==> config.mk <==
export PLATFORM = asap7
export DESIGN_NAME = rob_param
export DESIGN_NICKNAME = d
export VERILOG_FILES = /design/src/rtl/rob_param.sv
export SDC_FILE = /design/constraint.sdc
export NUM_CORES = 2
export LEC_CHECK = 0
export BUFFER_PORTS_ARGS = -buffer_cell BUFx4_ASAP7_75t_R
export CAP_MARGIN = 30
export CORE_AREA = 2.5 2.5 60.5 60.7
export CORNER = BC
export CTS_BUF_LIST = BUFx8_ASAP7_75t_R
export CTS_CLUSTER_DIAMETER = 25
export DETAILED_ROUTE_END_ITERATION = 8
export DIE_AREA = 0 0 63 63.2
export PLACE_DENSITY = 0.54
export SETUP_SLACK_MARGIN = 30.0
export SYNTH_ARGS = -nofsm -noshare
export SYNTH_HDL_FRONTEND = slang
export SYNTH_SLANG_ARGS = --single-unit
==> constraint.sdc <==
# times in ps, capacitances in fF
create_clock -name clk -period 930 [get_ports clk]
set_clock_uncertainty 20 [all_clocks]
set_input_delay 186 -clock clk [delete_from_list [all_inputs] [get_ports clk]]
set_output_delay 186 -clock clk [all_outputs]
set_load 2 [all_outputs]
==> src/rtl/rob_param.sv <==
// In-order reorder buffer: allocates DISPATCH_W/cycle, completes from WB_PORTS, retires up to COMMIT_W/cycle combinationally, registered 1-cycle flush.
// disp_ready drops below DISPATCH_W free entries or during flush; `ROB_DELAY_SLOT_EN` pairs each branch with its delay slot at commit.
module rob_param #(
  parameter int DEPTH      = 16,
  parameter int DISPATCH_W = 2,
  parameter int COMMIT_W   = 2,
  parameter int WB_PORTS   = 3,
  parameter int PAYLOAD_W  = 64,
  parameter int EXC_W      = 5,
  localparam int IDXW      = $clog2(DEPTH)
) (
  input  logic                            clk,
  input  logic                            reset,
  input  logic [DISPATCH_W-1:0]           disp_valid,
  input  logic [DISPATCH_W-1:0]           disp_is_br,
  input  logic [DISPATCH_W*PAYLOAD_W-1:0] disp_payload,
  output logic                            disp_ready,
  output logic [DISPATCH_W*IDXW-1:0]      disp_idx,
  input  logic [WB_PORTS-1:0]             wb_valid,
  input  logic [WB_PORTS*IDXW-1:0]        wb_idx,
  input  logic [WB_PORTS-1:0]             wb_ex,
  input  logic [WB_PORTS*EXC_W-1:0]       wb_exccode,
  input  logic [WB_PORTS-1:0]             wb_mispredict,
  output logic [COMMIT_W-1:0]             commit_valid,
  output logic [COMMIT_W*PAYLOAD_W-1:0]   commit_payload,
  output logic                            flush,
  output logic                            flush_ex,
  output logic [EXC_W-1:0]                flush_exccode,
  output logic                            flush_bd,
  output logic [PAYLOAD_W-1:0]            flush_payload,
  output logic [IDXW:0]                   count,
  output logic                            empty
);

  typedef logic [IDXW:0]   ptr_t;
  typedef logic [IDXW-1:0] idx_t;

  typedef struct packed {
    logic             vld;
    logic             cmp;
    logic             ex;
    logic             mis;
    logic             br;
    logic [EXC_W-1:0] exccode;
  } ent_t;

  localparam ptr_t DEPTH_P = ptr_t'(DEPTH);

  // One extra lookahead slot is needed to see a branch's delay slot.
`ifdef ROB_DELAY_SLOT_EN
  localparam int OKN = COMMIT_W + 1;
`else
  localparam int OKN = COMMIT_W;
`endif

  ent_t                 ent [DEPTH];
  logic [PAYLOAD_W-1:0] pay [DEPTH];
  ptr_t                 head;
  ptr_t                 tail;

  idx_t            slot_idx [OKN];
  idx_t            disp_at  [DISPATCH_W];
  idx_t            wb_at    [WB_PORTS];
  logic [OKN-1:0]  ok;
  logic [COMMIT_W-1:0] ret;
  ptr_t            ret_cnt;
  ptr_t            disp_cnt;
  logic            go;
  logic            pair;
  logic            misp_fire;
  idx_t            misp_src;
  logic            exc_fire;
  logic            exc_bd;
  logic [EXC_W-1:0] exc_code;
  logic            kill;
  idx_t            flush_src;
  logic            alloc;

  assign count      = tail - head;
  assign empty      = (count == '0);
  assign disp_ready = !flush && ((DEPTH_P - count) >= ptr_t'(DISPATCH_W));
  assign alloc      = disp_valid[0] && disp_ready;

  always_comb begin
    disp_cnt = '0;
    for (int k = 0; k < DISPATCH_W; k++) begin
      disp_at[k] = tail[IDXW-1:0] + idx_t'(k);
      disp_idx[k*IDXW +: IDXW] = disp_at[k];
      disp_cnt = disp_cnt + ptr_t'(disp_valid[k]);
    end
    for (int p = 0; p < WB_PORTS; p++) begin
      wb_at[p] = wb_idx[p*IDXW +: IDXW];
    end
  end

  always_comb begin
    for (int k = 0; k < OKN; k++) begin
      slot_idx[k] = head[IDXW-1:0] + idx_t'(k);
      ok[k] = (ptr_t'(k) < count) && ent[slot_idx[k]].vld &&
              ent[slot_idx[k]].cmp && !ent[slot_idx[k]].ex;
    end
  end

  // Retire window: prefix of ready entries, cut after a mispredicted branch.
  always_comb begin
    ret       = '0;
    go        = !flush;
    pair      = 1'b0;
    misp_fire = 1'b0;
    misp_src  = slot_idx[0];
    for (int k = 0; k < COMMIT_W; k++) begin
`ifdef ROB_DELAY_SLOT_EN
      if (go && pair) begin
        ret[k] = 1'b1;
        pair   = 1'b0;
        if (misp_fire) go = 1'b0;
      end else if (go && ok[k] && ent[slot_idx[k]].br) begin
        if ((k < COMMIT_W-1) && ok[k+1]) begin
          ret[k] = 1'b1;
          pair   = 1'b1;
          if (ent[slot_idx[k]].mis) begin
            misp_fire = 1'b1;
            misp_src  = slot_idx[k];
          end
        end else begin
          go = 1'b0;
        end
      end else if (go && ok[k]) begin
        ret[k] = 1'b1;
      end else begin
        go = 1'b0;
      end
`else
      if (go && ok[k]) begin
        ret[k] = 1'b1;
        if (ent[slot_idx[k]].br && ent[slot_idx[k]].mis) begin
          misp_fire = 1'b1;
          misp_src  = slot_idx[k];
          go        = 1'b0;
        end
      end else begin
        go = 1'b0;
      end
`endif
    end
  end

  always_comb begin
    exc_fire = 1'b0;
    exc_bd   = 1'b0;
    exc_code = '0;
    if (!flush && !empty && ent[slot_idx[0]].vld && ent[slot_idx[0]].cmp && ent[slot_idx[0]].ex) begin
      exc_fire = 1'b1;
      exc_code = ent[slot_idx[0]].exccode;
    end
`ifdef ROB_DELAY_SLOT_EN
    // Faulting delay slot: report against the branch so EPC points at it.
    else if (!flush && ok[0] && ent[slot_idx[0]].br && ent[slot_idx[1]].vld &&
             ent[slot_idx[1]].cmp && ent[slot_idx[1]].ex) begin
      exc_fire = 1'b1;
      exc_bd   = 1'b1;
      exc_code = ent[slot_idx[1]].exccode;
    end
`endif
  end

  always_comb begin
    ret_cnt = '0;
    for (int k = 0; k < COMMIT_W; k++) begin
      ret_cnt = ret_cnt + ptr_t'(ret[k]);
      commit_payload[k*PAYLOAD_W +: PAYLOAD_W] = ret[k] ? pay[slot_idx[k]] : '0;
    end
  end

  assign commit_valid = ret;
  assign kill         = misp_fire || exc_fire;
  assign flush_src    = misp_fire ? misp_src : slot_idx[0];

  always_ff @(posedge clk) begin
    if (reset) begin
      head          <= '0;
      tail          <= '0;
      flush         <= 1'b0;
      flush_ex      <= 1'b0;
      flush_exccode <= '0;
      flush_bd      <= 1'b0;
      flush_payload <= '0;
      for (int i = 0; i < DEPTH; i++) ent[i] <= '0;
    end else begin
      flush         <= kill;
      flush_ex      <= exc_fire;
      flush_exccode <= exc_fire ? exc_code : '0;
      flush_bd      <= exc_fire && exc_bd;
      flush_payload <= kill ? pay[flush_src] : '0;
      if (kill) begin
        head <= '0;
        tail <= '0;
        for (int i = 0; i < DEPTH; i++) ent[i].vld <= 1'b0;
      end else begin
        head <= head + ret_cnt;
        for (int k = 0; k < COMMIT_W; k++) begin
          if (ret[k]) ent[slot_idx[k]].vld <= 1'b0;
        end
        // Descending loop so the lowest-numbered port has the final say.
        if (!flush) begin
          for (int p = WB_PORTS-1; p >= 0; p--) begin
            if (wb_valid[p] && ent[wb_at[p]].vld) begin
              ent[wb_at[p]].cmp     <= 1'b1;
              ent[wb_at[p]].ex      <= wb_ex[p];
              ent[wb_at[p]].mis     <= wb_mispredict[p];
              ent[wb_at[p]].exccode <= wb_exccode[p*EXC_W +: EXC_W];
            end
          end
        end
        if (alloc) begin
          tail <= tail + disp_cnt;
          for (int k = 0; k < DISPATCH_W; k++) begin
            if (disp_valid[k]) begin
              ent[disp_at[k]].vld     <= 1'b1;
              ent[disp_at[k]].cmp     <= 1'b0;
              ent[disp_at[k]].ex      <= 1'b0;
              ent[disp_at[k]].mis     <= 1'b0;
              ent[disp_at[k]].br      <= disp_is_br[k];
              ent[disp_at[k]].exccode <= '0;
            end
          end
        end
      end
    end
  end

  always_ff @(posedge clk) begin
    if (alloc) begin
      for (int k = 0; k < DISPATCH_W; k++) begin
        if (disp_valid[k]) pay[disp_at[k]] <= disp_payload[k*PAYLOAD_W +: PAYLOAD_W];
      end
    end
  end

endmodule

==> impl_metrics.env <==
export IMPL_finalHoldViolCount=0
export IMPL_first_global_vias=100924
export IMPL_cts_buffers_inserted=169
export IMPL_hp_class="reg -> reg"
export IMPL_design_area_um2=1340
export IMPL_path_clk_slew_ps=12
export IMPL_rsz0062_at_grt="false"
export IMPL_setup_tns_final_ps=0
export IMPL_cp_max_fo=84
export IMPL_drt_initial_drc_count=5064
export IMPL_avgSynthCellArea_um2=0.117
export IMPL_violations="max-slew violations"
export IMPL_pwr_share_comb=0.238
export IMPL_maxSlewViolCount=188
export IMPL_startpoint_type="register"
export IMPL_initial_core_util=0.390
export IMPL_synthAdderAreaFrac=0.000413
export IMPL_rows=214
export IMPL_port_buffers=385
export IMPL_htreeDepth=4
export IMPL_setup_viol=0
export IMPL_p_seq_frac=0.444
export IMPL_synth_xor_xnor_area_share=0.00184
export IMPL_utilization=0.399
export IMPL_switching_share=0.291
export IMPL_routed_wl_mm=55.8
export IMPL_insertion_delay_ps=104
export IMPL_whs_ps=21.8
export IMPL_cts_sinks=1265
export IMPL_slew_headroom=-0.295
export IMPL_diodes=0
export IMPL_powerDensity_nw_per_um2=4690
export IMPL_arrival_ps=668
export IMPL_crit_type="reg -> out"
export IMPL_clkPwrFrac=0.317
export IMPL_leakage_nw=925
export IMPL_drc=0
export IMPL_wl_per_cell_um=4.91
export IMPL_dieArea_um2=3980
export IMPL_place_gp_congestion=0.622
export IMPL_vdd_drop_max_mv=1.62
export IMPL_grt_ovfl_total=0
export IMPL_synth_warnings=1
export IMPL_fin_nets=10763
export IMPL_yosysSeqAreaShare=0.282
export IMPL_worst_slew_pin_transition_ps=414
export IMPL_vias=122608
export IMPL_hpwl_mm=31.5
export IMPL_via_per_inst=10.8
export IMPL_synth_compound_area_frac=0.388
export IMPL_syn2layout_area_growth_pct=2.23
export IMPL_synthSimpleGateAreaFrac=0.223
export IMPL_fp_dieH_um=63.2
export IMPL_die_w_um=63
export IMPL_fin_crit_ps=874
export IMPL_synth_async_sr_flop_share=0
export IMPL_fin_crit_sh=0.940
export IMPL_grt_max_degree=145
export IMPL_track_usage=0.157
export IMPL_intPower_w=0.00444
export IMPL_io_pins=387
export IMPL_synthCells=11190
export IMPL_syn_num_nets=11362
export IMPL_ctsHoldBuffers=0
export IMPL_coreArea_um2=3350
export IMPL_cts_buffer_depth=4
export IMPL_synth_flop_cell="DFFHQNx1"
export IMPL_root_buffer="BUFx8"
export IMPL_postRouteAntennaNets=0
export IMPL_cts_tree="done"
export IMPL_max_freq_ghz=1.14
export IMPL_worstPathRequired_ps=724
export IMPL_place_area_um2=1290
export IMPL_grt_first_pass_wirelength_mm=74.0
export IMPL_drive_above_1_share=0.278
export IMPL_first_pass_iters=6
export IMPL_ys_seq_elements=1265
export IMPL_synth_comb_area_leader="compound AO/OA/AOI/OAI gates"
export IMPL_p_switching_w=0.00182
export IMPL_cp_end_kind="output port"
export IMPL_drv_cap=0
export IMPL_ys_types=49
export IMPL_outcome="finished, violations left"
export IMPL_syn_area_um2=1310
cell usage after synthesis, types with 320 or more instances:
cell      instances  area share
OR3x1           384       0.026
AND3x1          661       0.044
BUFx2          1291       0.072
AO21x1         1191       0.080
OA211x2         968       0.086
INVx1           833       0.028
NOR2x1          779       0.052
NAND2x1         867       0.058
AO221x1         731       0.082
AND2x2          320       0.021
OA21x2          682       0.053
DFFHQNx1       1265        0.28
AO32x1          448       0.040
power groups by stage:
| stage | Combinational, W | Clock (W) | Sequential [W] |
|---|---|---|---|
| after floorplan | 0.00128 | 0 | 0.00281 |
| after global placement | 0.00146 | 0 | 0.00284 |
| after detailed placement | 0.00147 | 0 | 0.00284 |
| after CTS | 0.00147 | 0.00197 | 0.00278 |
| after global routing | 0.00154 | 0.00205 | 0.00280 |
| final | 0.00149 | 0.00199 | 0.00278 |
per-layer routing:
layer | vias to the layer above | global-route usage | wire [µm]
M7 | - | 0.00259 | 103
M6 | 16 | 0.000583 | 52
M5 | 72 | 0.0477 | 2820
M4 | 1760 | 0.0749 | 10000
M3 | 14172 | 0.306 | 25200
M2 | 66721 | 0.339 | 17500
M1 | 39867 | - | -
kinds of logic (layout without fill, tap and decap cells):
kind of cell,after synthesis,after routing
buffers and inverters,2179,1710
other,1,1
AND/OR/NAND/NOR,3268,3268
adder cells (fa/ha/maj),3,3
flip-flops,1265,1265
AO/OA/AOI/OAI,4459,4459
XOR/XNOR,15,15
state kept, by name, indices dropped and copies added (netlist names):
signal / flops
flush_ex: 1
tail: 5
flush: 1
head: 5
pay: 1024
flush_exccode: 5
flush_payload: 64
ent: 160
critical path: stages, from the launching register on:
cell      delay (ps)
DFFHQNx3          78
INVx6             36
BUFx6f            52
BUFx6f            45
BUFx16f           35
OA211x2           53
AO21x1            19
OAI21x1           12
OA21x2            21
NOR2x1             7
BUFx4             26
layout make-up:
type,instances,area (µm²)
repair buffers,570,63.6
flip-flops and latches,1265,369
fillers,16376,2010
multi-input cells,7745,803
tie cells,1,0.0437
clock buffers,227,39.7
clock inverters,74,3.83
inverters,839,37.1
well taps,644,18.8
final timing paths:
path         startpoint            endpoint  slack [ps]  cells after the start
max             head[1]  commit_payload[26]          56                     10
min           ent[2][3]           ent[2][3]          22                      1
max reg2reg     head[0]          pay[4][27]         199                     15
min reg2reg   ent[2][3]           ent[2][3]          22                      1
cell usage in the layout, fill, tap and decap left out, types with 319 or more instances in the layout:
master    synthesis  routed
DFFHQNx1       1265    1261
AO21x1         1191    1184
OA211x2         968     968
INVx1           833     878
NAND2x1         867     863
NOR2x1          779     775
AO221x1         731     731
OA21x2          682     682
AND3x1          661     652
AO32x1          448     448
OR3x1           384     384
BUFx4             0     384
AND2x2          320     319
through the flow:
stage,setup slack (ps),cells,total power [W]
after floorplan,234,11190,0.00408
after global placement,143,11044,0.00430
after detailed placement,135,11051,0.00431
after CTS,38.7,11353,0.00623
after global routing,43.3,11365,0.00639
final,55.5,11365,0.00626
what timing repair did:
item,4_1_cts,5_1_grt
resized for setup,0,1
setup endpoints to repair,47,39
setup buffers,1,1
Power figures use the tool's default switching activity.
